$ cat config.mk
export PLATFORM = asap7
export DESIGN_NAME = ser2par_flex
export DESIGN_NICKNAME = d
export VERILOG_FILES = /design/src/rtl/ser2par_flex.sv
export SDC_FILE = /design/constraint.sdc
export NUM_CORES = 1
export LEC_CHECK = 0
export ABC_AREA = 1
export BUFFER_PORTS_ARGS = -buffer_cell BUFx4_ASAP7_75t_R
export CAP_MARGIN = 20
export CORE_MARGIN = 0.75
export CORE_UTILIZATION = 53
export CORNER = TC
export CTS_CLUSTER_DIAMETER = 25
export DETAILED_ROUTE_END_ITERATION = 10
export GPL_TIMING_DRIVEN = 0
export HOLD_SLACK_MARGIN = 15.0
export PLACE_DENSITY = 0.78
export SYNTH_ARGS = -nofsm -noshare
export SYNTH_HDL_FRONTEND = slang
export SYNTH_SLANG_ARGS = --single-unit
$ cat constraint.sdc
# times in ps, capacitances in fF
create_clock -name clk -period 260 [get_ports clk]
set_clock_uncertainty 15 [all_clocks]
set_input_delay 26 -clock clk [delete_from_list [all_inputs] [get_ports clk]]
set_output_delay 26 -clock clk [all_outputs]
set_load 1 [all_outputs]
$ cat src/rtl/ser2par_flex.sv
// Serial-to-parallel converter: gathers LANES-bit beats into W-bit words with
// partial-word flush, a one-entry ready/valid output register and sticky overflow.
module ser2par_flex #(
    parameter int unsigned W         = 8,
    parameter int unsigned LANES     = 1,
    parameter bit          MSB_FIRST = 1'b1
) (
    input  logic                   clk,
    input  logic                   rstn,
    input  logic [LANES-1:0]       ser_din,
    input  logic                   ser_din_valid,
    input  logic                   flush,
    output logic [W-1:0]           par_dout,
    output logic                   par_dout_valid,
    input  logic                   par_dout_ready,
    output logic [$clog2(W+1)-1:0] par_dout_bits,
    output logic                   overflow,
    input  logic                   overflow_clr
);

    localparam int unsigned BEATS = W / LANES;
    localparam int unsigned CNT_W = $clog2(BEATS + 1);
    localparam int unsigned BW    = $clog2(W + 1);
    localparam int unsigned IW    = $clog2(W);

    if ((W % LANES) != 0 || W < 2) begin : g_bad_params
        $error("ser2par_flex: W must be >= 2 and a multiple of LANES");
    end

    logic [W-1:0]     acc_q, acc_d;
    logic [CNT_W-1:0] cnt_q, cnt_d;
    logic [W-1:0]     dout_q, dout_d;
    logic             vld_q, vld_d;
    logic [BW-1:0]    bits_q, bits_d;
    logic             ovf_q, ovf_d;

    logic [W-1:0]     acc_upd;
    logic [CNT_W-1:0] cnt_upd;
    logic [IW-1:0]    slot_lo;
    logic             complete;
    logic             emit;
    logic             out_free;
    logic [BW-1:0]    emit_bits;

    // Beat placement, word completion/flush and output-register handoff.
    always_comb begin
        acc_upd   = acc_q;
        cnt_upd   = cnt_q;
        slot_lo   = '0;
        complete  = 1'b0;
        emit      = 1'b0;
        emit_bits = '0;
        out_free  = !vld_q || par_dout_ready;
        acc_d     = acc_q;
        cnt_d     = cnt_q;
        dout_d    = dout_q;
        vld_d     = vld_q && !par_dout_ready;
        bits_d    = bits_q;
        ovf_d     = ovf_q && !overflow_clr;

        if (MSB_FIRST) begin
            slot_lo = IW'(W - LANES - 32'(cnt_q) * LANES);
        end else begin
            slot_lo = IW'(32'(cnt_q) * LANES);
        end

        if (ser_din_valid) begin
            acc_upd[slot_lo +: LANES] = ser_din;
            cnt_upd                   = cnt_q + CNT_W'(1);
            complete                  = (cnt_q == CNT_W'(BEATS - 1));
        end

        emit      = complete || (flush && cnt_upd != '0);
        emit_bits = complete ? BW'(W) : BW'(32'(cnt_upd) * LANES);

        if (emit) begin
            // Accumulator always restarts, whether or not the word was accepted.
            acc_d = '0;
            cnt_d = '0;
            if (out_free) begin
                dout_d = acc_upd;
                bits_d = emit_bits;
                vld_d  = 1'b1;
            end else begin
                ovf_d = 1'b1;
            end
        end else begin
            acc_d = acc_upd;
            cnt_d = cnt_upd;
        end
    end

    always_ff @(posedge clk or negedge rstn) begin
        if (!rstn) begin
            acc_q  <= '0;
            cnt_q  <= '0;
            dout_q <= '0;
            vld_q  <= 1'b0;
            bits_q <= '0;
            ovf_q  <= 1'b0;
        end else begin
            acc_q  <= acc_d;
            cnt_q  <= cnt_d;
            dout_q <= dout_d;
            vld_q  <= vld_d;
            bits_q <= bits_d;
            ovf_q  <= ovf_d;
        end
    end

    assign par_dout       = dout_q;
    assign par_dout_valid = vld_q;
    assign par_dout_bits  = bits_q;
    assign overflow       = ovf_q;

endmodule
==> results of run 1 <==
-- synthesized netlist by cell type --
| master | instances |
|---|---|
| AO21x1 | 1 |
| NOR3x1 | 1 |
| NOR2x2 | 1 |
| AND2x2 | 9 |
| OAI21x1 | 26 |
| NAND3x1 | 17 |
| NAND2x1 | 14 |
| OA21x2 | 3 |
| BUFx2 | 2 |
| DFFASRHQNx1 | 26 |
| AOI21x1 | 1 |
| TIEHIx1 | 1 |
| BUFx3 | 1 |
| XOR2x2 | 3 |
| OAI22x1 | 1 |
| INVx3 | 1 |
| INVx2 | 2 |
| BUFx6f | 4 |
| INVx1 | 32 |
| AND3x1 | 1 |
| NAND2x2 | 11 |
| NOR2x1 | 8 |
-- flip-flops by register name (all words and copies together), names as in the netlist --
name	count
acc_q	8
cnt_q	4
overflow	1
par_dout	8
par_dout_bits	4
par_dout_valid	1
-- power by group through the flow --
stage	registers (mW)	logic (mW)	clock network, mW
2_1_floorplan	0.122	0.139	0
3_3_place_gp	0.122	0.177	0
3_5_place_dp	0.123	0.180	0
4_1_cts	0.119	0.211	0.0603
5_1_grt	0.119	0.231	0.0642
6_report	0.118	0.220	0.0598
-- cells by family (layout without fill, tap and decap cells) --
group / count (synthesis) / count (layout) / share of synthesized area
simple gates: 62 / 62 / 0.311
buf+inv: 42 / 98 / 0.101
other cells: 1 / 26 / 0.00183
xor+xnor: 3 / 3 / 0.0201
compound gates: 32 / 32 / 0.154
flops: 26 / 26 / 0.412
-- worst min path at each step --
stage                        from       end  slack [ps]  cells past startpoint
finish                       rstn  cnt_q[2]          23                      4
global route        ser_din_valid  acc_q[3]          24                      5
CTS                 ser_din_valid  cnt_q[3]          18                      4
detailed placement           rstn  acc_q[1]          25                      1
global placement             rstn  acc_q[2]          25                      1
floorplan                    rstn  acc_q[0]         -10                      0
-- per-layer routing --
layer / share of wire / track usage / vias to the layer above
M1: - / - / 641
M2: 0.37 / 0.173 / 898
M3: 0.54 / 0.176 / 65
M4: 0.061 / 0.0178 / 16
M5: 0.032 / 0.0233 / 0
M6: 0 / 0 / 0
M7: 0 / 0 / -
-- layout make-up --
type	instances	area [um2]
Timing Repair Buffer	52	4.81
Buffer	7	0.875
Multi-Input combinational cell	97	12.1
Inverter	35	1.65
Sequential cell	26	9.86
Tap cell	48	1.40
Fill cell	203	11.2
Tie cell	26	1.14
Clock buffer	4	0.394
-- through the flow --
step | TNS [ps] | utilization | instances
after floorplan | -210 | - | 191
after global placement | -501 | 0.656 | 259
after detailed placement | -564 | 0.656 | 259
after CTS | -139 | 0.726 | 291
after global routing | -254 | 0.743 | 295
final | -90.1 | 0.743 | 295
-- worst reg2reg max path, stage by stage (launching register included) --
cell and delay (ps):
DFFASRHQNx1 67, BUFx6f 22, NOR2x2 13, INVx3 12, BUFx6f 18, NOR3x2 10, AOI21x1 34, BUFx3 35
OAI21x1 16, NAND2x2 15
-- what timing repair did --
| action | in CTS | in global routing |
|---|---|---|
| setup endpoints to repair | 22 | 20 |
| resized for setup | 6 | 8 |
| pin swaps | 6 | 6 |
| hold endpoints to repair | 35 | 0 |
| setup buffers | 15 | 4 |
| hold buffers | 12 | 0 |
| gates cloned | 1 | 0 |
==> out/results.ini, run 1 <==
[outcome]
run_status=complete, but fails checks
violations=setup timing

[detailed_routing]
vias_per_cell=5.49
finalWirelength_um=411
antenna_violating_nets_post_route=0
routed-wl-m3_um=220
detailedRoute.firstIterationViolations=9
routed_wire_length_per_instance_um=1.39
num_vias=1620
route.detailed.drc=0
drt-m2-wl_um=151
dr_wl_m4_um=25
detail_route.first_pass.iterations=2

[power]
ir_drop_mv=3.09
power_density_nw_per_um2=12400
net-switching-power_mw=0.166
power.share.switching=0.417
share_seq_of_total_power=0.297
static_leakage_nw=25.8
combinationalPowerShare=0.553
internal-power_mw=0.233
p_clk_frac=0.150
total_power_mw=0.399

[floorplanning]
floorplan.io_pins=21
placementRows=24
die-area_um2=67.5
design.core.area_um2=43.4
chipWidth_um=8.22
initial_utilization=0.551
die_y_um=8.22

[sta]
worst_slew_margin_relative_to_its_limit=0.636
final_cycle_share=1.04
worst_hold_slack_ps=23.0
report.final.hold_viol_count=0
max_freq_mhz=3690
worstMarginPinSlew_ps=116
final-setup-viol-count=17
layout_setup_ws_ps=-11.0
unrepaired_setup_endpoints_after_global_routing=true
max_slew_vio_count=0
post-route-min-period_ps=271

[yosys]
synth.avg_cell_area_um2=0.144
synthesis.area_um2=23.9
synth-seq-area-share=0.412
synth.yosys.warnings=1
netlist.top_cell.by_area=DFFASRHQNx1
postSynthCellCount=166
synth.top_cell.area_share=0.412
yosys-top-cells-area=DFFASRHQNx1 (41%), OAI21x1 (13%), NAND3x1 (11%), NAND2x2 (6.7%), INVx1 (5.9%)
postSynthRegisterBits=26
yosys.cell_types.count=22

[cts]
cts_buffer_depth=2
clk_transition_reported_paths_ps=45
cts.htree.levels=1
clkLatencyLatePin_ps=51
clock-sinks=26
cts_made_buffers=3
tritoncts=built
clk_root_buffer_cell=BUFx2

[worst_setup_path]
worst_flop_to_flop_path_startpoint=cnt_q[1]
timing.critical_path.buf_inv=4
cp_data_required_time_ps=284
reg2regPathDepth=9
crit_slowest_cell=DFFASRHQNx1
worstReg2RegEnd=par_dout[6]
crit_end=par_dout[6]
criticalPathCategory=reg2reg
timing.critical_path.mode_cell=BUFx6f
reg2reg_slack_ps=-11
worst-endpoint-arrival_ps=295
crit_path_max_fanout=5
crit_path_end_kind=flop
cp_cell_sequence=BUFx6f -> NOR2x2 -> INVx3 -> BUFx6f -> NOR3x2 -> AOI21x1 -> BUFx3 -> OAI21x1 -> NAND2x2
critical-path-max-stage-delay_ps=67
cp-startpoint=cnt_q[1]
critical_path.top_delay_family=buffers and inverters
cp-start-kind=flop
timing.critical_path.depth=9

[place]
portBuffers=20
detailed_place.area_um2=28.4
detailed_placer_s_ending_hpwl_um=283
place_ws_ps=-32.0
gp_congestion=0.487

[cells_and_area]
mostFrequentLayoutCells=INVx1 (28), OAI21x1 (26), DFFASRHQNx1 (26), TIEHIx1 (26), BUFx4 (20)
final_common_cell=INVx1
summed_area_of_non_filler_cells_in_the_final_layout_um2=32.2
final_layout_size_suffix_gt1_frac=0.417
num-nets-final=255
layout-area-overhead-vs-synth_pct=34.8
antenna_cells_inserted=0

[global_routing]
grt_pass1_wl_um=693
grt_max_degree=27
total_congestion_overflow=0
grt.total_usage=0.0806
grt_pass1_vias=1568

[flow_run]
max_cap_viol_count=0

[min_path]
hold_path.class=in2async

Power figures use the tool's default switching activity.
==> run 2, diff against run 1 <==
--- a/config.mk
+++ b/config.mk
@@ -8,7 +8,7 @@
 export ABC_AREA = 1
 export BUFFER_PORTS_ARGS = -buffer_cell BUFx4_ASAP7_75t_R
 export CAP_MARGIN = 20
-export CORE_MARGIN = 0.75
+export CORE_MARGIN = 2
 export CORE_UTILIZATION = 53
 export CORNER = TC
 export CTS_CLUSTER_DIAMETER = 25
==> run 2 against run 1 <==
Effect of this change: the flow still finishes with violations (setup timing); worst hold slack better by 1.2 ps; cell count is 0.34% lower; non-clock buffer count stayed put; via count is 1.5% lower; critical path depth is 1 lower; core utilization is 0.31 points lower; setup slack better by 2.3 ps.
==> out/results.ini, run 2 (synthesized netlist as in run 1, its figures left out) <==
[outcome]
run_status=complete, but fails checks
violations=setup timing

[cts]
clkLatencyLatePin_ps=51
clock-sinks=26
clk_root_buffer_cell=BUFx2
tritoncts=built
cts_made_buffers=3
cts.htree.levels=1
clk_transition_reported_paths_ps=43
cts_buffer_depth=2

[worst_setup_path]
cp_data_required_time_ps=276
criticalPathCategory=reg2reg
cp_cell_sequence=BUFx6f -> BUFx3 -> NAND3x2 -> NOR2x2 -> INVx1 -> AOI21x1 -> BUFx3 -> OAI22x1
worstReg2RegEnd=overflow
reg2regPathDepth=8
critical_path.top_delay_family=buffers and inverters
critical-path-max-stage-delay_ps=69
reg2reg_slack_ps=-9
timing.critical_path.buf_inv=4
worst-endpoint-arrival_ps=285
timing.critical_path.mode_cell=BUFx3
crit_path_end_kind=flop
worst_flop_to_flop_path_startpoint=cnt_q[2]
cp-start-kind=flop
crit_path_max_fanout=10
crit_slowest_cell=DFFASRHQNx1

[min_path]
holdPathEnd=cnt_q[0]
hold_path.class=in2reg
worstHoldStart=ser_din_valid
min_delay_path_depth=5

[power]
ir_drop_mv=3.01
power_density_nw_per_um2=12000
total_power_mw=0.382
static_leakage_nw=25.3

[floorplanning]
chipWidth_um=10.7
floorplan.io_pins=21
die_y_um=10.7
die-area_um2=115
initial_utilization=0.556
design.core.area_um2=43.0
placementRows=24

[global_routing]
total_congestion_overflow=0
grt.total_usage=0.0494
grt_max_degree=27
grt_pass1_wl_um=731
grt_pass1_vias=1556

[cells_and_area]
summed_area_of_non_filler_cells_in_the_final_layout_um2=31.8
fillCellCount=191
layout-area-overhead-vs-synth_pct=33.1
num-nets-final=255
final_common_cell=INVx1
antenna_cells_inserted=0
final_layout_size_suffix_gt1_frac=0.394
layout.core_utilization=0.739
mostFrequentLayoutCells=INVx1 (30), OAI21x1 (26), DFFASRHQNx1 (26), TIEHIx1 (26), BUFx4 (20)

[sta]
worstMarginPinSlew_ps=117
unrepaired_setup_endpoints_after_global_routing=true
max_freq_mhz=3720
layout_setup_ws_ps=-8.78
final-setup-viol-count=20
max_slew_vio_count=0
report.final.hold_viol_count=0
worst_slew_margin_relative_to_its_limit=0.634
post-route-min-period_ps=269
final_cycle_share=1.03
fin_tns_setup_ps=-97.2

[detailed_routing]
detailedRoute.firstIterationViolations=15
finalWirelength_um=430
detail_route.first_pass.iterations=2
drt-m2-wl_um=162
routed_wire_length_per_instance_um=1.46
vias_per_cell=5.43
dr_wl_m4_um=31
route.detailed.drc=0
routed-wl-m3_um=225
num_vias=1596
antenna_violating_nets_post_route=0

[place]
detailed_placer_s_ending_hpwl_um=314
portBuffers=20
detailed_place.area_um2=28.4
gp_congestion=0.510

[flow_run]
max_cap_viol_count=0

==> run 2: cell count changes in the layout (fill, tap and decap cells not counted), moves of 2 or more <==
cell	delta
INVx2	-2
BUFx3	+2
INVx1	+2
BUFx2	-2
==> run 2: through the flow <==
stage	setup slack, ps	hold WS [ps]	instances
2_1_floorplan	-13.2	-10.2	191
3_3_place_gp	-27.8	24.9	259
3_5_place_dp	-33.4	25.1	259
4_1_cts	0.218	15.2	293
5_1_grt	-14.6	22.8	294
6_report	-8.78	24.2	294
==> run 2: area by class of cell <==
| type | count | area, um2 | area share |
|---|---|---|---|
| flip-flops and latches | 26 | 9.86 | 0.310 |
| inverters | 35 | 1.62 | 0.0508 |
| tie cells | 26 | 1.14 | 0.0357 |
| well taps | 48 | 1.40 | 0.0440 |
| plain buffers | 7 | 0.816 | 0.0257 |
| repair buffers | 52 | 4.93 | 0.155 |
| multi-input cells | 97 | 11.9 | 0.372 |
| clock buffers | 3 | 0.219 | 0.00687 |
==> run 2: worst register-to-register path, delay by kind of cell, from the launching register on <==
kind,cells,stage delay (ps)
simple gates,2,32
buf+inv,4,94
flops,1,69
compound gates,2,39
==> run 2: power breakdown <==
group | leakage, nW | internal (mW) | switching (mW)
combinational | 21.2 | 0.0977 | 0.120
clock | 0.205 | 0.0121 | 0.0336
sequential | 3.88 | 0.110 | 0.00817
==> run 2: metal layers <==
metal | GRT usage | up-vias | share of wire
M5 | 0.0114 | 0 | 0.026
M7 | 0 | - | 0
M1 | - | 640 | -
M2 | 0.107 | 867 | 0.38
M3 | 0.106 | 74 | 0.52
M4 | 0.0125 | 15 | 0.072
M6 | 0 | 0 | 0
==> run 2: how the worst max path moves through the flow <==
stage                       end  slack (ps)  depth (start not counted)      from
floorplan           par_dout[1]         -13                          8  cnt_q[0]
global placement    par_dout[3]         -28                          8  cnt_q[0]
detailed placement  par_dout[7]         -33                          8  cnt_q[0]
CTS                 par_dout[1]         0.2                          9  cnt_q[1]
global route           overflow         -15                          8  cnt_q[2]
finish                 overflow          -9                          8  cnt_q[2]
==> run 2: repair_timing <==
action / in CTS / in global routing
setup buffers: 21 / 0
resized for setup: 7 / 1
hold buffers: 9 / 1
endpoints found under the setup margin: 22 / 22
pin swaps: 7 / 1
gates cloned: 1 / 0
endpoints found under the hold margin: 31 / 1
==> run 3, diff against run 2 <==
==> config.mk (replaced) <==
export PLATFORM = asap7
export DESIGN_NAME = ser2par_flex
export DESIGN_NICKNAME = d
export VERILOG_FILES = /design/src/rtl/ser2par_flex.sv
export SDC_FILE = /design/constraint.sdc
export NUM_CORES = 1
export LEC_CHECK = 0
export BUFFER_PORTS_ARGS = -buffer_cell BUFx4_ASAP7_75t_R
export CAP_MARGIN = 20
export CORE_MARGIN = 2
export CORE_UTILIZATION = 51
export CORNER = TC
export CTS_CLUSTER_DIAMETER = 40
export DETAILED_ROUTE_END_ITERATION = 10
export GPL_TIMING_DRIVEN = 0
export HOLD_SLACK_MARGIN = 15.0
export PLACE_DENSITY = 0.76
export SYNTH_ARGS = -nofsm -noshare
export SYNTH_HDL_FRONTEND = slang
export SYNTH_SLANG_ARGS = --single-unit
==> run 3 against run 2 <==
Effect of this change: the flow still finishes with violations (setup timing); critical path depth shrank 2; register-to-register slack lost 11 ps; cell count shrank 15%; non-clock buffer count shrank 7; die area shrank 9.2%; highest routed layer unchanged; sequential cell count is the same; worst hold slack lost 3.4 ps.
==> out/results.ini, run 3 <==
[worst_setup_path]
criticalPathCategory=reg2reg
reg2regPathDepth=6
worst-endpoint-arrival_ps=298
cp_data_required_time_ps=279
crit_path_end_kind=flop
worstReg2RegEnd=par_dout[2]
crit_end=par_dout[2]
worst_flop_to_flop_path_startpoint=cnt_q[1]
cp-startpoint=cnt_q[1]
cp-start-kind=flop
reg2reg_slack_ps=-20
crit_path_max_fanout=9

[power]
ir_drop_mv=3.69
power_density_nw_per_um2=11100
static_leakage_nw=20.3

[detailed_routing]
routed-wl-m3_um=191
finalWirelength_um=370
antenna_violating_nets_post_route=0
route.detailed.drc=0
detailedRoute.firstIterationViolations=28
num_vias=1453
drt-m2-wl_um=126
routed_wire_length_per_instance_um=1.48
dr_wl_m4_um=34
detail_route.first_pass.iterations=2
vias_per_cell=5.81

[sta]
final_cycle_share=1.08
unrepaired_setup_endpoints_after_global_routing=true
report.final.hold_viol_count=0
worst_hold_slack_ps=20.8
max_freq_mhz=3580
final-setup-viol-count=20
worstMarginPinSlew_ps=112
post-route-min-period_ps=280
max_slew_vio_count=0
worst_slew_margin_relative_to_its_limit=0.649
layout_setup_ws_ps=-19.7

[cells_and_area]
antenna_cells_inserted=0
summed_area_of_non_filler_cells_in_the_final_layout_um2=26.7
final_layout_size_suffix_gt1_frac=0.316
mostFrequentLayoutCells=DFFASRHQNx1 (26), TIEHIx1 (26), INVx1 (22)
layout.core_utilization=0.730
layout-area-overhead-vs-synth_pct=35.6
num-nets-final=214

[min_path]
hold_path.class=in2reg
min_delay_path_depth=4

[yosys]
postSynthRegisterBits=26
synthTopCellsByCount=DFFASRHQNx1 (26), INVx1 (22), AND3x1 (14)
synth-seq-area-share=0.501
postSynthCellCount=133
yosysMostFrequentCell=DFFASRHQNx1
yosys.cell_types.count=24
netlist.top_cell.by_area=DFFASRHQNx1
ys_dominant_reg_cell=DFFASRHQNx1
yosys-top-cells-area=DFFASRHQNx1 (50%), AOI21x1 (6.5%), AND3x1 (6.2%), NOR2x1 (5.3%), AO21x1 (4.9%)
ys_async_sr_fraction=1.00
synthesis.area_um2=19.7
synth.top_cell.area_share=0.501
synth.yosys.warnings=1
synth.avg_cell_area_um2=0.148

[floorplanning]
placementRows=22
design.core.area_um2=36.6
floorplan.io_pins=21
die-area_um2=104
initial_utilization=0.538
chipWidth_um=10.2
die_y_um=10.2

[outcome]
violations=setup timing
run_status=complete, but fails checks

[place]
detailed_placer_s_ending_hpwl_um=269
portBuffers=20
gp_congestion=0.515
detailed_place.area_um2=24.1

[cts]
tritoncts=built
clk_transition_reported_paths_ps=42
clk_root_buffer_cell=BUFx2
cts_made_buffers=3
cts_buffer_depth=2
clock-sinks=26
clkLatencyLatePin_ps=50
cts.htree.levels=1

[global_routing]
grt_pass1_vias=1308
total_congestion_overflow=0
grt.total_usage=0.0438
grt_max_degree=27
grt_pass1_wl_um=593

[flow_run]
max_cap_viol_count=0

run 3: cell count changes after synthesis, sizes merged, moves of 9 or more:
cell and change:
OAI21 -26, AND3 +13, NAND2 -19, INV -13
AOI21 +10, AO21 +10, AND2 -9, NAND3 -17
run 3: stage by stage:
step                      setup WS (ps)  power (mW)  std cells  TNS (ps)
after CTS                         -25.9       0.293        240      -310
after floorplan                   -16.1       0.191        158      -150
final                             -19.7       0.296        250      -315
after detailed placement          -29.6       0.232        222      -404
after global placement            -29.3       0.231        222      -379
after global routing              -26.8       0.308        250      -461
run 3: where the power goes:
part           total (mW)  internal (mW)  switching [mW]
Combinational       0.105         0.0575          0.0474
Clock              0.0595         0.0249          0.0346
Sequential          0.132          0.118          0.0139
run 3: layer usage:
layer	vias up	track usage	share of wire
M7	-	0	0
M6	0	0	0
M5	0	0.0164	0.046
M4	17	0.0143	0.092
M3	89	0.0920	0.52
M2	787	0.0896	0.34
M1	560	-	-
run 3: worst max-delay path, stage by stage (launching register included):
cell and delay [ps]:
DFFASRHQNx1 69, BUFx6f 26, OR4x1 44, OA221x2 48
BUFx6f 25, AND3x1 19, AOI21x1 13
run 3: logic make-up after synthesis:
kind of cell              after synthesis  share of synthesized area
buffers and inverters                  30                      0.100
other                                   1                    0.00222
xor gates and xnor gates                3                     0.0244
DFF                                    26                      0.501
AOI/OAI and AO/OA                      26                      0.150
and+or+nand+nor                        47                      0.223
run 3: how the worst min path moves through the flow:
stage,start,end,slack (ps)
after CTS,ser_din,acc_q[7],19
after floorplan,rstn,acc_q[0],-10
after detailed placement,rstn,cnt_q[2],25
final,ser_din,acc_q[7],21
after global routing,ser_din,acc_q[7],20
after global placement,rstn,cnt_q[2],25
run 3: layout make-up:
class,instances,area [um2]
Multi-Input combinational cell,76,7.87
Inverter,22,0.962
Tap cell,44,1.28
Buffer,8,1.09
Tie cell,26,1.14
Clock buffer,4,0.394
Fill cell,203,9.89
Timing Repair Buffer,44,4.08
Sequential cell,26,9.86
run 3: repair_timing:
action	4_1_cts	5_1_grt
resized for setup	0	5
endpoints found under the setup margin	22	22
pin swaps	2	3
hold buffers	12	0
gates cloned	0	1
setup buffers	2	10
hold endpoints to repair	32	0
